[src/rtl/bounce_pkg.sv]
// Shared definitions for the contact-bounce emulator: FSM encoding, LFSR
// feedback taps and the default LFSR seed.
package bounce_pkg;

    typedef enum logic [1:0] {
        ST_IDLE   = 2'd0,
        ST_ON     = 2'd1,
        ST_OFF    = 2'd2,
        ST_SETTLE = 2'd3
    } bounce_state_e;

    // Galois taps for x^16 + x^14 + x^13 + x^11 + 1, right-shifting form.
    localparam logic [15:0] LFSR_TAPS    = 16'hB400;
    localparam logic [15:0] DEFAULT_SEED = 16'hACE1;

    function automatic logic [15:0] lfsr_step(input logic [15:0] cur);
        logic [15:0] nxt;
        nxt = {1'b0, cur[15:1]};
        if (cur[0]) begin
            nxt = nxt ^ LFSR_TAPS;
        end else begin
            nxt = nxt;
        end
        return nxt;
    endfunction

endpackage

[src/rtl/bounce_gen_lfsr16.sv]
// Free-running 16-bit Galois LFSR; reusable pseudo-random source for
// self-test stimulus generators.
module lfsr16
    import bounce_pkg::*;
#(
    parameter logic [15:0] SEED = DEFAULT_SEED
) (
    input  logic        clk,
    input  logic        rst,
    output logic [15:0] state_o
);

    // An all-zero seed would lock the register, so fall back to the default.
    localparam logic [15:0] SEED_SAFE = (SEED == 16'h0000) ? DEFAULT_SEED : SEED;

    logic [15:0] state_q;
    logic [15:0] state_d;

    // Next state: one Galois shift per cycle.
    always_comb begin
        state_d = lfsr_step(state_q);
    end

    // State register with synchronous reset to the seed.
    always_ff @(posedge clk) begin
        if (rst) begin
            state_q <= SEED_SAFE;
        end else begin
            state_q <= state_d;
        end
    end

    assign state_o = state_q;

endmodule

[src/rtl/bounce_gen.sv]
// Switch-bounce emulator: on start, alternates noisy between target and its
// complement for n bounce pairs, holds target for a settle period, pulses done.
module bounce_gen
    import bounce_pkg::*;
#(
    parameter bit          RANDOM     = 1'b0,
    parameter int unsigned DWELL_FIX  = 3,
    parameter int unsigned DWELL_BITS = 4,
    parameter int unsigned SETTLE     = 16,
    parameter int unsigned NB_W       = 3,
    parameter logic [15:0] SEED       = DEFAULT_SEED
) (
    input  logic            clk,
    input  logic            rst,
    input  logic            start,
    input  logic            target,
    input  logic [NB_W-1:0] bounces,
    output logic            noisy,
    output logic            busy,
    output logic            done
);

    localparam int FIX_W = $clog2(DWELL_FIX + 1);
    localparam int DW_W  = ((DWELL_BITS + 1) > FIX_W) ? (DWELL_BITS + 1) : FIX_W;
    localparam int ST_W  = ($clog2(SETTLE + 1) < 1) ? 1 : $clog2(SETTLE + 1);

    localparam logic [DW_W-1:0] DW_ONE      = DW_W'(1);
    localparam logic [DW_W-1:0] DW_ZERO     = {DW_W{1'b0}};
    localparam logic [DW_W-1:0] DW_FIXED    = DW_W'(DWELL_FIX);
    localparam logic [ST_W-1:0] ST_ONE      = ST_W'(1);
    localparam logic [ST_W-1:0] ST_ZERO     = {ST_W{1'b0}};
    localparam logic [ST_W-1:0] SETTLE_LOAD = ST_W'(SETTLE);
    localparam logic [NB_W-1:0] NB_ONE      = NB_W'(1);
    localparam logic [NB_W-1:0] NB_ZERO     = {NB_W{1'b0}};

    bounce_state_e   state_q,  state_d;
    logic            noisy_q,  noisy_d;
    logic            busy_q,   busy_d;
    logic            done_q,   done_d;
    logic            tgt_q,    tgt_d;
    logic [NB_W-1:0] n_q,      n_d;
    logic [DW_W-1:0] dwell_q,  dwell_d;
    logic [ST_W-1:0] settle_q, settle_d;

    logic [15:0]     lfsr_s;
    logic            lfsr_unused_s;
    logic [DW_W-1:0] dwell_load_s;

    lfsr16 #(
        .SEED (SEED)
    ) u_lfsr (
        .clk     (clk),
        .rst     (rst),
        .state_o (lfsr_s)
    );

    assign lfsr_unused_s = ^lfsr_s;

    // Dwell length sampled at the start of every ON/OFF phase.
    always_comb begin
        if (RANDOM) begin
            dwell_load_s = {{(DW_W - DWELL_BITS){1'b0}}, lfsr_s[DWELL_BITS-1:0]} + DW_ONE;
        end else begin
            dwell_load_s = DW_FIXED;
        end
    end

    // Next-state and next-output logic for the bounce sequencer.
    always_comb begin
        state_d  = state_q;
        noisy_d  = noisy_q;
        busy_d   = busy_q;
        done_d   = 1'b0;
        tgt_d    = tgt_q;
        n_d      = n_q;
        dwell_d  = dwell_q;
        settle_d = settle_q;

        case (state_q)
            ST_IDLE: begin
                if (start) begin
                    tgt_d   = target;
                    n_d     = bounces;
                    noisy_d = target;
                    busy_d  = 1'b1;
                    if (bounces != NB_ZERO) begin
                        state_d = ST_ON;
                        dwell_d = dwell_load_s;
                    end else begin
                        state_d  = ST_SETTLE;
                        settle_d = SETTLE_LOAD;
                    end
                end else begin
                    busy_d = 1'b0;
                end
            end

            ST_ON: begin
                if (dwell_q == DW_ONE) begin
                    state_d = ST_OFF;
                    noisy_d = ~tgt_q;
                    dwell_d = dwell_load_s;
                end else begin
                    dwell_d = dwell_q - DW_ONE;
                end
            end

            ST_OFF: begin
                if (dwell_q == DW_ONE) begin
                    n_d     = n_q - NB_ONE;
                    noisy_d = tgt_q;
                    // The last OFF phase hands straight over to the settle hold.
                    if (n_q == NB_ONE) begin
                        state_d  = ST_SETTLE;
                        dwell_d  = DW_ZERO;
                        settle_d = SETTLE_LOAD;
                    end else begin
                        state_d = ST_ON;
                        dwell_d = dwell_load_s;
                    end
                end else begin
                    dwell_d = dwell_q - DW_ONE;
                end
            end

            ST_SETTLE: begin
                if (settle_q == ST_ONE) begin
                    state_d  = ST_IDLE;
                    busy_d   = 1'b0;
                    done_d   = 1'b1;
                    settle_d = ST_ZERO;
                end else begin
                    settle_d = settle_q - ST_ONE;
                end
            end

            default: begin
                state_d  = ST_IDLE;
                busy_d   = 1'b0;
                n_d      = NB_ZERO;
                dwell_d  = DW_ZERO;
                settle_d = ST_ZERO;
            end
        endcase
    end

    // Sequencer registers, including the registered outputs.
    always_ff @(posedge clk) begin
        if (rst) begin
            state_q  <= ST_IDLE;
            noisy_q  <= 1'b0;
            busy_q   <= 1'b0;
            done_q   <= 1'b0;
            tgt_q    <= 1'b0;
            n_q      <= NB_ZERO;
            dwell_q  <= DW_ZERO;
            settle_q <= ST_ZERO;
        end else begin
            state_q  <= state_d;
            noisy_q  <= noisy_d;
            busy_q   <= busy_d;
            done_q   <= done_d;
            tgt_q    <= tgt_d;
            n_q      <= n_d;
            dwell_q  <= dwell_d;
            settle_q <= settle_d;
        end
    end

    assign noisy = noisy_q;
    assign busy  = busy_q;
    assign done  = done_q;

endmodule

[config.mk]
export PLATFORM = asap7
export DESIGN_NAME = bounce_gen
export DESIGN_NICKNAME = d
export VERILOG_FILES = /design/src/rtl/bounce_pkg.sv /design/src/rtl/bounce_gen_lfsr16.sv /design/src/rtl/bounce_gen.sv
export SDC_FILE = /design/constraint.sdc
export NUM_CORES = 1
export LEC_CHECK = 0
export ABC_AREA = 1
export BUFFER_PORTS_ARGS = -buffer_cell BUFx4_ASAP7_75t_R
export CAP_MARGIN = 40
export CORE_UTILIZATION = 64
export CORNER = TC
export DETAILED_ROUTE_END_ITERATION = 7
export HOLD_SLACK_MARGIN = 15.0
export PLACE_DENSITY = 0.85
export SYNTH_ARGS = -nofsm -noshare
export SYNTH_HDL_FRONTEND = slang
export SYNTH_SLANG_ARGS = --single-unit
export TNS_END_PERCENT = 30
[constraint.sdc]
# times in ps, capacitances in fF
create_clock -name clk -period 710 [get_ports clk]
set_input_delay 71 -clock clk [delete_from_list [all_inputs] [get_ports clk]]
set_output_delay 71 -clock clk [all_outputs]
set_load 2 [all_outputs]
# Word-level counts from Yosys, hierarchy flattened
# Index checks and enable logic that the tools add are counted.
dict set report word_totals {
  register_bits 19
  input_bits 7
  output_inout_bits 3
  elab_cells 70
}
dict set report classes {
  n_addsub 3
  eq_ne 13
  n_mux 30
  bitwise 2
  n_reduce_logical 14
}
# cell n
set op_table {}
lappend op_table {{$mux W5} 9}
lappend op_table {{$pmux W5 S3} 2}
lappend op_table {{$mux W2} 7}
lappend op_table {{$ne A2 B2 Y1 const B} 7}
lappend op_table {{$eq A5 B1 Y1 const B} 2}
lappend op_table {{$sub A5 B1 Y5 const B} 2}
lappend op_table {{$reduce_bool A3 Y1} 3}
lappend op_table {{$pmux W2 S4} 1}
lappend op_table {{$reduce_and A4 Y1} 2}
lappend op_table {{$mux W1} 6}
lappend op_table {{$mux W3} 2}
lappend op_table {{$pmux W3 S2} 1}
lappend op_table {{$reduce_and A3 Y1} 2}
lappend op_table {{$reduce_and A5 Y1} 1}
lappend op_table {{$eq A2 B2 Y1 const B} 2}
lappend op_table {{$reduce_and A2 Y1} 2}
lappend op_table {{$reduce_bool A2 Y1} 2}
lappend op_table {{$eq A3 B1 Y1 const B} 1}
lappend op_table {{$pmux W1 S3} 1}
lappend op_table {{$sub A3 B1 Y3 const B} 1}
lappend op_table {{$eq A2 B1 Y1 const B} 1}
lappend op_table {{$logic_not A2 Y1} 1}
lappend op_table {{$not A1 Y1} 2}
lappend op_table {{$pmux W1 S2} 1}
lappend op_table {{$reduce_or A2 Y1} 1}

# Depth between registers and ports, before layout
# Gate-level depths: netlist of run 1.
dict set report logic_depth {
  ltp_word 4
  depth_mapped 7
  ltp_nobuf 7
}

# Least setup slack after synthesis of run 1
# Ideal clock, no wire load.
dict set report synth_timing {
  kind {register to register}
  startpoint {register state_q[1]}
  endpoint {register dwell_q[0]}
  setup_ps 20.3
  arrival_time_ps 221.0
  required_time_ps 689.7
  setup_slack_ps 468.7
  stages_incl_launch_ff 8
  n_path_buf 0
  period_less_slack_ps 241.3
  cell_sequence {DFFHQNx1 INVx1 NAND2x1 INVx3 NAND2x1 NAND2x1 AND3x1 NOR2x1}
}
dict set report synth_between {
  elab_chain_len 3
  word_cells_on_any_way 8
  cone_classes {eq/ne (4); mux (1); reduce/logical (3)}
}
# item line_no
set synth_rtl {}
lappend synth_rtl {{start: declaration} bounce_gen.sv:36} ;# bounce_state_e state_q, state_d;
lappend synth_rtl {{start signal: assignment} bounce_gen.sv:159} ;# state_q <= state_d;
lappend synth_rtl {{$eq A2 B2 Y1, or another cell as far along} bounce_gen.sv:79} ;# case (state_q)
lappend synth_rtl {{$reduce_bool A3 Y1 (no line) / $ne A2 B2 Y1 (equally long branches)} -}
lappend synth_rtl {{$reduce_and A3 Y1 (no line)} -}
lappend synth_rtl {{end signal: assignment} bounce_gen.sv:165} ;# dwell_q <= dwell_d;
lappend synth_rtl {{end: declaration} bounce_gen.sv:42} ;# logic [DW_W-1:0] dwell_q, dwell_d;
# Several ways; a longest one is shown, not always the timed one.
# A chain may end at the register's enable or synchronous reset.

# Final worst setup path of run 1
dict set report layout_timing {
  startpoint {register state_q[0]}
  endpoint {register settle_q[1]}
}
dict set report layout_between {
  elab_chain_len 3
  word_cells_on_any_way 10
  cone_classes {eq/ne (6); mux (1); reduce/logical (3)}
}
# item line_no
set layout_rtl {}
lappend layout_rtl {{$eq A2 B2 Y1 / $logic_not A2 Y1 (equally long branches)} bounce_gen.sv:79}
lappend layout_rtl {{$ne A2 B2 Y1 (no line) / $reduce_bool A3 Y1 (equally long branches)} -}
lappend layout_rtl {{$reduce_and A5 Y1 (no line)} -}
lappend layout_rtl {{end signal: assignment} bounce_gen.sv:166} ;# settle_q <= settle_d;
lappend layout_rtl {{end: declaration} bounce_gen.sv:43} ;# logic [ST_W-1:0] settle_q, settle_d;
# Several ways; a longest one is shown, not always the timed one.

==> results of run 1 <==
cell usage in the layout (no fill, tap or decap), drive strengths merged:
master / Yosys / layout
AND2: 8 / 8
AND3: 7 / 7
AND4: 2 / 2
AO21: 8 / 8
AOI21: 16 / 16
BUF: 2 / 13
DFFHQN: 19 / 19
INV: 33 / 33
NAND2: 20 / 20
NAND3: 5 / 5
NOR2: 17 / 17
OA21: 6 / 6
OAI21: 17 / 17
OAI22: 1 / 1
OR2: 1 / 1
XNOR2: 1 / 1
XOR2: 4 / 4
cells in the mapped netlist:
library cell / instances / area, um2
AND4x1: 2 / 0.204
OA21x2: 6 / 0.612
BUFx12f: 1 / 0.262
XOR2x2: 3 / 0.481
AND3x1: 7 / 0.612
OR2x4: 1 / 0.117
AOI21x1: 16 / 1.87
XNOR2x2: 1 / 0.160
AND2x4: 2 / 0.292
INVx3: 1 / 0.0729
DFFHQNx1: 19 / 5.54
BUFx2: 1 / 0.0729
NAND2x2: 1 / 0.146
NAND3x1: 4 / 0.642
XOR2x1: 1 / 0.175
NAND3x2: 1 / 0.292
OAI22x1: 1 / 0.146
OAI21x1: 17 / 1.98
AND2x2: 6 / 0.525
AO21x1: 8 / 0.700
NOR2x1: 14 / 1.22
INVx1: 32 / 1.40
NOR2x2: 3 / 0.437
NAND2x1: 19 / 1.66
final timing paths:
kind,slack (ps),endpoint
worst min register to register,58,settle_q[4]
worst max register to register,419,settle_q[1]
worst max-delay path,419,settle_q[1]
worst min-delay path,51,settle_q[3]
worst max-delay path, delay by kind of cell, from the launching register on:
kind / cells / cell delay, ps
DFF: 1 / 107
buffers and inverters: 1 / 36
and+or+nand+nor: 2 / 75
AOI/OAI and AO/OA: 3 / 54
registers in the layout, indices dropped and copies added (netlist names):
register and flops:
noisy 1, settle_q 5, tgt_q 1, dwell_q 5, state_q 2, n_q 3
busy 1, done 1
power groups by stage:
stage          logic, mW  clock network [mW]  registers, mW
6_report           0.117              0.0152         0.0655
5_1_grt            0.122              0.0162         0.0665
4_1_cts            0.117              0.0154         0.0656
3_5_place_dp       0.116                   0         0.0670
3_3_place_gp       0.114                   0         0.0667
2_1_floorplan      0.111                   0         0.0631
cell type report:
cell class / count / area (um2) / share of cell area (%)
Multi-Input combinational cell: 113 / 12.3 / 56.7
Timing Repair Buffer: 9 / 0.919 / 4.24
Tap cell: 40 / 1.17 / 5.38
Sequential cell: 19 / 5.54 / 25.6
Clock buffer: 4 / 0.292 / 1.35
Inverter: 33 / 1.47 / 6.80
routing by layer:
| metal | share of wire, % | up-vias | global-route usage, % |
|---|---|---|---|
| M1 | - | 549 | - |
| M2 | 39 | 684 | 16.0 |
| M3 | 52 | 55 | 15.2 |
| M4 | 7.5 | 4 | 2.52 |
| M5 | 0.65 | 0 | 1.32 |
| M6 | 0 | 0 | 0 |
| M7 | 0 | - | 0 |
cells by family after synthesis:
| kind of cell | Yosys count | share of synthesized area (%) |
|---|---|---|
| and+or+nand+nor | 60 | 31.4 |
| buffers and inverters | 35 | 9.21 |
| xor gates and xnor gates | 5 | 4.16 |
| AOI/OAI and AO/OA | 48 | 27.0 |
| DFF | 19 | 28.2 |
==> flow_metrics.env, run 1 <==
export IMPL_crit_fanout=9
export IMPL_dpl_cell_area_um2=21.4
export IMPL_m3_length_um=160
export IMPL_switching_power_mw=0.0920
export IMPL_seqPwrFrac_pct=33.2
export IMPL_dpl_hpwl_um=257
export IMPL_fmax_mhz=3440
export IMPL_syn_inst=167
export IMPL_outcome="complete, no violations"
export IMPL_cts_hold_buf=0
export IMPL_grt_max_degree=13
export IMPL_fp_row_count=20
export IMPL_die_area_um2=56.8
export IMPL_yosys_warnings=1
export IMPL_clock_latency_ps=46
export IMPL_worst_slack_ps=419
export IMPL_grt_pass1_vias=1269
export IMPL_synth_seq_area_share_pct=28.2
export IMPL_min_from="rst"
export IMPL_syn_nets=174
export IMPL_max_slew_margin_pct=62.5
export IMPL_cp_end_kind="register"
export IMPL_hp_class="in -> reg"
export IMPL_grt_overflow=0
export IMPL_crit_chain="NOR2x2 > INVx1 > OAI21x1 > NOR2x1 > OAI21x1 > AOI21x1"
export IMPL_dr_pass1_iters=2
export IMPL_cp_start_kind="register"
export IMPL_hold_ws_ps=50.9
export IMPL_groute_usage_overall_pct=7.25
export IMPL_fin_crit_ps=291
export IMPL_hold_depth=2
export IMPL_required_ps=741
export IMPL_drc_errors=0
export IMPL_synth_cell_types=24
export IMPL_wl_um=308
export IMPL_fin_nets=186
export IMPL_fin_util_pct=72.8
export IMPL_m4_length_um=23
export IMPL_initialDrtViolationCount=31
export IMPL_syn_area_um2=19.6
export IMPL_core_um2=29.7
export IMPL_cts_root_buf="BUFx2"
export IMPL_rsz0062_at_grt="no"
export IMPL_reg2reg_depth=6
export IMPL_worst_slew_pin_slew_ps=120
export IMPL_drv_cap=0
export IMPL_wl_m2_um=121
export IMPL_cts_max_level=1
export IMPL_instances_no_fill=218
export IMPL_antenna_cells=0
export IMPL_start_util_pct=66.0
export IMPL_setup_tns_final_ps=0
export IMPL_grt_pass1_wl_um=543
export IMPL_cts_tree="built"
export IMPL_wl_per_cell_um=1.41
export IMPL_placed_cells=214
export IMPL_io_pins=10
export IMPL_vdd_ir_drop_max_mv=5.16
export IMPL_cts_path_max_buffers=2
export IMPL_die_w_um=7.54
export IMPL_gp_congestion=0.497
export IMPL_dp_slack_ps=424
export IMPL_finClkSkew_ps=4.66
export IMPL_ys_ff_latch=19
export IMPL_cp_startpoint="state_q[0]"
export IMPL_synth_avg_cell_area_um2=0.118
export IMPL_swShare_pct=46.6
export IMPL_antenna_left=0
export IMPL_area_growth_pct=10.4
export IMPL_r2r_start="state_q[0]"
export IMPL_post_cts_setup_buffer_count=0
export IMPL_post_cts_resize_count=0
export IMPL_clk_pin_slew_ps=33
export IMPL_cp_common_cell="OAI21x1"
export IMPL_slew_viol_final=0
export IMPL_finalPower_mw=0.198
export IMPL_pwr_share_clk_pct=7.7
export IMPL_layout_drive_gt1_share_pct=21.3
export IMPL_cts_buffers_inserted=3
export IMPL_slowest_delay_ps=107
export IMPL_finalSetupViolations=0
export IMPL_finalInstanceArea_um2=21.7
export IMPL_cp_arrival_ps=322
export IMPL_power_density_nw_per_um2=9120
export IMPL_die_y_um=7.54
export IMPL_vias=1292
export IMPL_combPwrFrac_pct=59.1
export IMPL_cts_sinks=19
export IMPL_period_share_pct=41.0
export IMPL_critical_path_class="reg -> reg"
export IMPL_cellLeakagePower_nw=17.1
export IMPL_final_hold_viol_count=0
export IMPL_fill_cells=153
export IMPL_crit_slowest_cell="DFFHQNx1"
export IMPL_p_int_mw=0.105
export IMPL_via_per_inst=5.93
export IMPL_placement_io_buffers=9
Note: power is estimated with default switching activity, not from simulation.
==> inputs of run 2 (changes only) <==
--- a/config.mk
+++ b/config.mk
@@ -5,14 +5,14 @@
 export SDC_FILE = /design/constraint.sdc
 export NUM_CORES = 1
 export LEC_CHECK = 0
-export ABC_AREA = 1
+export ABC_AREA = 0
 export BUFFER_PORTS_ARGS = -buffer_cell BUFx4_ASAP7_75t_R
 export CAP_MARGIN = 40
-export CORE_UTILIZATION = 64
+export CORE_UTILIZATION = 53
 export CORNER = TC
 export DETAILED_ROUTE_END_ITERATION = 7
 export HOLD_SLACK_MARGIN = 15.0
-export PLACE_DENSITY = 0.85
+export PLACE_DENSITY = 0.76
 export SYNTH_ARGS = -nofsm -noshare
 export SYNTH_HDL_FRONTEND = slang
 export SYNTH_SLANG_ARGS = --single-unit
==> constraint.sdc (replaced) <==
# times in ps, capacitances in fF
create_clock -name clk -period 263 [get_ports clk]
set_input_delay 26.3 -clock clk [delete_from_list [all_inputs] [get_ports clk]]
set_output_delay 26.3 -clock clk [all_outputs]
set_load 2 [all_outputs]
==> flow_metrics.env, run 2 <==
export IMPL_cts_tree="built"
export IMPL_worst_slew_pin_slew_ps=58.7
export IMPL_synth_area_leaders="DFFHQNx1 32%, AO21x1 6.1%, OA211x2 6.1%"
export IMPL_fin_util_pct=65.5
export IMPL_fmax_mhz=3920
export IMPL_synth_avg_cell_area_um2=0.127
export IMPL_pwr_share_clk_pct=15.1
export IMPL_cts_sinks=19
export IMPL_p_int_mw=0.181
export IMPL_hold_ws_ps=17.7
export IMPL_synth_cell_types=30
export IMPL_combPwrFrac_pct=44.1
export IMPL_groute_usage_overall_pct=6.48
export IMPL_grt_max_degree=21
export IMPL_fin_nets=161
export IMPL_synth_most_common_cell="DFFHQNx1"
export IMPL_drv_cap=0
export IMPL_m4_length_um=18
export IMPL_core_um2=30.3
export IMPL_setup_tns_final_ps=0
export IMPL_cts_root_buf="BUFx2"
export IMPL_vdd_ir_drop_max_mv=8.43
export IMPL_wl_um=279
export IMPL_wl_m2_um=105
export IMPL_clk_pin_slew_ps=34
export IMPL_synth_ff_type="DFFHQNx1"
export IMPL_hp_class="in -> reg"
export IMPL_post_cts_resize_count=0
export IMPL_m3_length_um=145
export IMPL_antenna_cells=0
export IMPL_grt_pass1_wl_um=499
export IMPL_cp_start_kind="register"
export IMPL_antenna_left=0
export IMPL_layout_drive_gt1_share_pct=35.3
export IMPL_grt_pass1_vias=1212
export IMPL_gp_congestion=0.492
export IMPL_ys_ff_latch=19
export IMPL_seqPwrFrac_pct=40.8
export IMPL_postSynth_asyncResetShare_pct=0
export IMPL_die_w_um=7.68
export IMPL_via_per_inst=6.45
export IMPL_period_share_pct=96.9
export IMPL_regArea_um2=5.54
export IMPL_max_slew_margin_pct=81.7
export IMPL_grt_overflow=0
export IMPL_dp_slack_ps=15.4
export IMPL_finClkSkew_ps=4.63
export IMPL_synth_top_area_share_pct=32.4
export IMPL_swShare_pct=35.1
export IMPL_cellLeakagePower_nw=16.9
export IMPL_outcome="complete, no violations"
export IMPL_synth_common_cells="19 x DFFHQNx1, 16 x INVx1, 12 x AO21x1, 11 x NAND2x1"
export IMPL_switching_power_mw=0.0977
export IMPL_layout_commonest_cell="DFFHQNx1"
export IMPL_setup_reg_to_reg_worst_slack_ps=8
export IMPL_cp_end_kind="register"
export IMPL_fin_crit_ps=255
export IMPL_critical_path_class="reg -> reg"
export IMPL_start_util_pct=56.3
export IMPL_vias=1244
export IMPL_die_area_um2=59.0
export IMPL_finalSetupViolations=0
export IMPL_finalInstanceArea_um2=19.9
export IMPL_worst_slack_ps=8.21
export IMPL_syn_nets=142
export IMPL_io_pins=10
export IMPL_placement_io_buffers=9
export IMPL_fill_cells=159
export IMPL_crit_fanout=20
export IMPL_top_regs="dwell_q (5), settle_q (5), n_q (3)"
export IMPL_layout_common_cells="19 x DFFHQNx1, 16 x INVx1, 12 x AO21x1"
export IMPL_cts_buffers_inserted=3
export IMPL_syn_inst=135
export IMPL_syn_area_um2=17.1
export IMPL_die_y_um=7.68
export IMPL_initialDrtViolationCount=68
export IMPL_required_ps=298
export IMPL_power_density_nw_per_um2=14000
export IMPL_dpl_cell_area_um2=19.4
export IMPL_slew_viol_final=0
export IMPL_fp_row_count=20
export IMPL_dr_pass1_iters=2
export IMPL_drc_errors=0
export IMPL_dpl_hpwl_um=218
export IMPL_final_hold_viol_count=0
export IMPL_synth_area_leader_cell="DFFHQNx1"
export IMPL_rsz0062_at_grt="no"
export IMPL_cts_max_level=1
export IMPL_synth_seq_area_share_pct=32.4
export IMPL_cp_arrival_ps=290
export IMPL_multi_input_area_um2=10.2
export IMPL_clock_latency_ps=47
export IMPL_wl_per_cell_um=1.45
export IMPL_area_growth_pct=16.3
export IMPL_yosys_warnings=1
export IMPL_cts_path_max_buffers=2
==> run 2: changes by cell type in the layout (fill, tap and decap cells not counted), moves of 5 or more <==
| cell | delta |
|---|---|
| AOI21x1 | -12 |
| NAND2x1 | -8 |
| OR3x1 | +6 |
| OAI21x1 | -11 |
| OA211x2 | +9 |
| BUFx3 | +5 |
| NOR2x1 | -7 |
| INVx1 | -16 |
==> run 2: per-stage QoR <==
step	power [mW]	instances
6_report	0.278	193
5_1_grt	0.288	193
4_1_cts	0.279	192
3_5_place_dp	0.239	186
3_3_place_gp	0.238	186
2_1_floorplan	0.221	135
==> run 2: final timing paths <==
check / start / depth (start not counted) / endpoint
worst max-delay path: state_q[0] / 6 / dwell_q[4]
worst min-delay path: rst / 3 / n_q[0]
worst max register to register: state_q[0] / 6 / dwell_q[4]
worst min register to register: settle_q[3] / 1 / settle_q[3]
==> run 2: power by group through the flow <==
stage | logic (mW) | clock network, mW | registers [mW]
5_1_grt | 0.129 | 0.0453 | 0.114
2_1_floorplan | 0.101 | 0 | 0.120
3_5_place_dp | 0.122 | 0 | 0.118
6_report | 0.123 | 0.0420 | 0.113
4_1_cts | 0.123 | 0.0424 | 0.114
3_3_place_gp | 0.120 | 0 | 0.117
==> run 2: layout make-up <==
cell class / instances / share of cell area (%)
multi-input cells: 94 / 51.6
flip-flops and latches: 19 / 27.9
repair buffers: 19 / 9.39
well taps: 40 / 5.87
inverters: 17 / 3.82
clock buffers: 4 / 1.47
==> run 2: worst max-delay path, stage by stage, from the launching register on <==
cell,delay (ps)
DFFHQNx1,58
BUFx6f,31
XOR2x2,38
AO21x2,23
AND5x2,45
XNOR2x1,24
AND2x4,22
==> run 2: logic make-up after synthesis <==
group                     Yosys count  share of synthesized area, %
AOI/OAI and AO/OA                  46                          30.7
buffers and inverters              22                          7.59
and+or+nand+nor                    45                          26.4
xor gates and xnor gates            3                          2.90
DFF                                19                          32.4
==> run 2: what timing repair did <==
action | 4_1_cts | 5_1_grt
endpoints found under the hold margin | 7 | 1
hold buffers | 2 | 1
setup buffers | 0 | 0
==> run 2: metal layers <==
layer / vias up / GRT usage, % / share of wire, %
M1: 508 / - / -
M2: 666 / 14.0 / 38
M3: 58 / 13.5 / 52
M4: 12 / 1.34 / 6.5
M5: 0 / 2.60 / 3.6
M6: 0 / 0 / 0
M7: - / 0 / 0
==> inputs of run 3 (changes only) <==
--- a/config.mk
+++ b/config.mk
@@ -8,11 +8,11 @@
 export ABC_AREA = 0
 export BUFFER_PORTS_ARGS = -buffer_cell BUFx4_ASAP7_75t_R
 export CAP_MARGIN = 40
-export CORE_UTILIZATION = 53
+export CORE_UTILIZATION = 63
 export CORNER = TC
 export DETAILED_ROUTE_END_ITERATION = 7
 export HOLD_SLACK_MARGIN = 15.0
-export PLACE_DENSITY = 0.76
+export PLACE_DENSITY = 0.85
 export SYNTH_ARGS = -nofsm -noshare
 export SYNTH_HDL_FRONTEND = slang
 export SYNTH_SLANG_ARGS = --single-unit
==> constraint.sdc (replaced) <==
# times in ps, capacitances in fF
create_clock -name clk -period 310 [get_ports clk]
set_input_delay 31 -clock clk [delete_from_list [all_inputs] [get_ports clk]]
set_output_delay 31 -clock clk [all_outputs]
set_load 2 [all_outputs]
==> flow_metrics.env, run 3 (synthesis results as in run 2) <==
export IMPL_hp_class="in -> reg"
export IMPL_hold_depth=3
export IMPL_r2r_start="state_q[0]"
export IMPL_layout_drive_gt1_share_pct=32.2
export IMPL_reg2reg_depth=5
export IMPL_cp_arrival_ps=320
export IMPL_fill_cells=129
export IMPL_wl_um=287
export IMPL_post_cts_setup_buffer_count=0
export IMPL_vias=1235
export IMPL_antenna_left=0
export IMPL_cp_start_kind="register"
export IMPL_die_area_um2=52.0
export IMPL_cellLeakagePower_nw=15.9
export IMPL_cts_root_buf="BUFx2"
export IMPL_io_pins=10
export IMPL_final_hold_viol_count=0
export IMPL_whs_endpoint="n_q[1]"
export IMPL_placement_io_buffers=9
export IMPL_dr_pass1_iters=2
export IMPL_max_slew_margin_pct=76.1
export IMPL_cts_tree="built"
export IMPL_drv_cap=0
export IMPL_core_um2=24.9
export IMPL_drc_errors=0
export IMPL_outcome="complete, no violations"
export IMPL_wl_per_cell_um=1.58
export IMPL_finalPower_mw=0.241
export IMPL_finalSetupViolations=0
export IMPL_dpl_hpwl_um=216
export IMPL_initialDrtViolationCount=31
export IMPL_layout_commonest_cell="DFFHQNx1"
export IMPL_top_regs="dwell_q (5), settle_q (5), n_q (3)"
export IMPL_fp_row_count=18
export IMPL_reg2reg_to="dwell_q[1]"
export IMPL_grt_overflow=0
export IMPL_grt_pass1_vias=1130
export IMPL_fmax_mhz=3650
export IMPL_worst_slew_pin_slew_ps=76.5
export IMPL_antenna_cells=0
export IMPL_required_ps=356
export IMPL_gp_congestion=0.504
export IMPL_die_y_um=7.21
export IMPL_cp_end_kind="register"
export IMPL_start_util_pct=68.5
export IMPL_critical_path_class="reg -> reg"
export IMPL_setup_tns_final_ps=0
export IMPL_setup_reg_to_reg_worst_slack_ps=36
export IMPL_cts_max_level=1
export IMPL_period_share_pct=88.4
export IMPL_finClkSkew_ps=3.85
export IMPL_grt_pass1_wl_um=489
export IMPL_dp_slack_ps=43.0
export IMPL_via_per_inst=6.79
export IMPL_post_cts_resize_count=0
export IMPL_clk_pin_slew_ps=34
export IMPL_clock_latency_ps=46
export IMPL_min_from="bounces[1]"
export IMPL_power_density_nw_per_um2=12600
export IMPL_grt_max_degree=18
export IMPL_fin_nets=154
export IMPL_area_growth_pct=12.3
export IMPL_die_w_um=7.21
export IMPL_cts_buffers_inserted=3
export IMPL_fin_crit_ps=274
export IMPL_rsz0062_at_grt="no"
export IMPL_vdd_ir_drop_max_mv=6.74
export IMPL_cp_startpoint="state_q[0]"
export IMPL_fin_util_pct=77.0
export IMPL_groute_usage_overall_pct=7.21
export IMPL_cts_path_max_buffers=2
export IMPL_worst_slack_ps=36.0
export IMPL_slew_viol_final=0
export IMPL_layout_common_cells="19 x DFFHQNx1, 16 x INVx1, 12 x AO21x1"
export IMPL_crit_fanout=14
export IMPL_cts_hold_buf=1
export IMPL_cts_sinks=19
## run 3: worst max-delay path by stage
stage,to,slack (ps),depth (start not counted)
final,dwell_q[1],36,5
after detailed placement,dwell_q[1],43,5
after global placement,dwell_q[1],46,5
after global routing,dwell_q[1],33,5
after CTS,dwell_q[1],39,5
after floorplan,dwell_q[4],76,6
## run 3: power by group
| part | switching (mW) | total (mW) | internal, mW |
|---|---|---|---|
| sequential | 0.0131 | 0.101 | 0.0884 |
| clock | 0.0232 | 0.0467 | 0.0235 |
| combinational | 0.0467 | 0.0929 | 0.0462 |
## run 3: layout make-up
| class | count | area (um2) | share of cell area, % |
|---|---|---|---|
| multi-input cells | 94 | 10.2 | 53.4 |
| flip-flops and latches | 19 | 5.54 | 28.9 |
| repair buffers | 12 | 1.17 | 6.08 |
| well taps | 36 | 1.05 | 5.47 |
| inverters | 17 | 0.758 | 3.95 |
| clock buffers | 4 | 0.423 | 2.20 |
## run 3: worst max-delay path, cell delays in order, from the launching register on
cell,delay (ps)
DFFHQNx1,88
BUFx3,47
XNOR2x2,45
AO211x2,28
OR3x1,28
OA211x2,35
## run 3: per-layer routing
layer | GRT usage [%] | vias up | wire length, um
M7 | 0 | - | 0
M6 | 0 | 0 | 0
M5 | 1.42 | 0 | 2
M4 | 1.56 | 8 | 25
M3 | 14.7 | 71 | 144
M2 | 17.2 | 662 | 114
M1 | - | 494 | -
## run 3: per-stage QoR
step | cell area (um2) | cells | hold slack (ps)
after floorplan | 17.1 | 135 | 46.1
after global placement | 18.7 | 177 | 61.5
after detailed placement | 18.7 | 177 | 61.3
after CTS | 19.2 | 182 | 18.1
after global routing | 19.2 | 182 | 19.1
final | 19.2 | 182 | 18.8
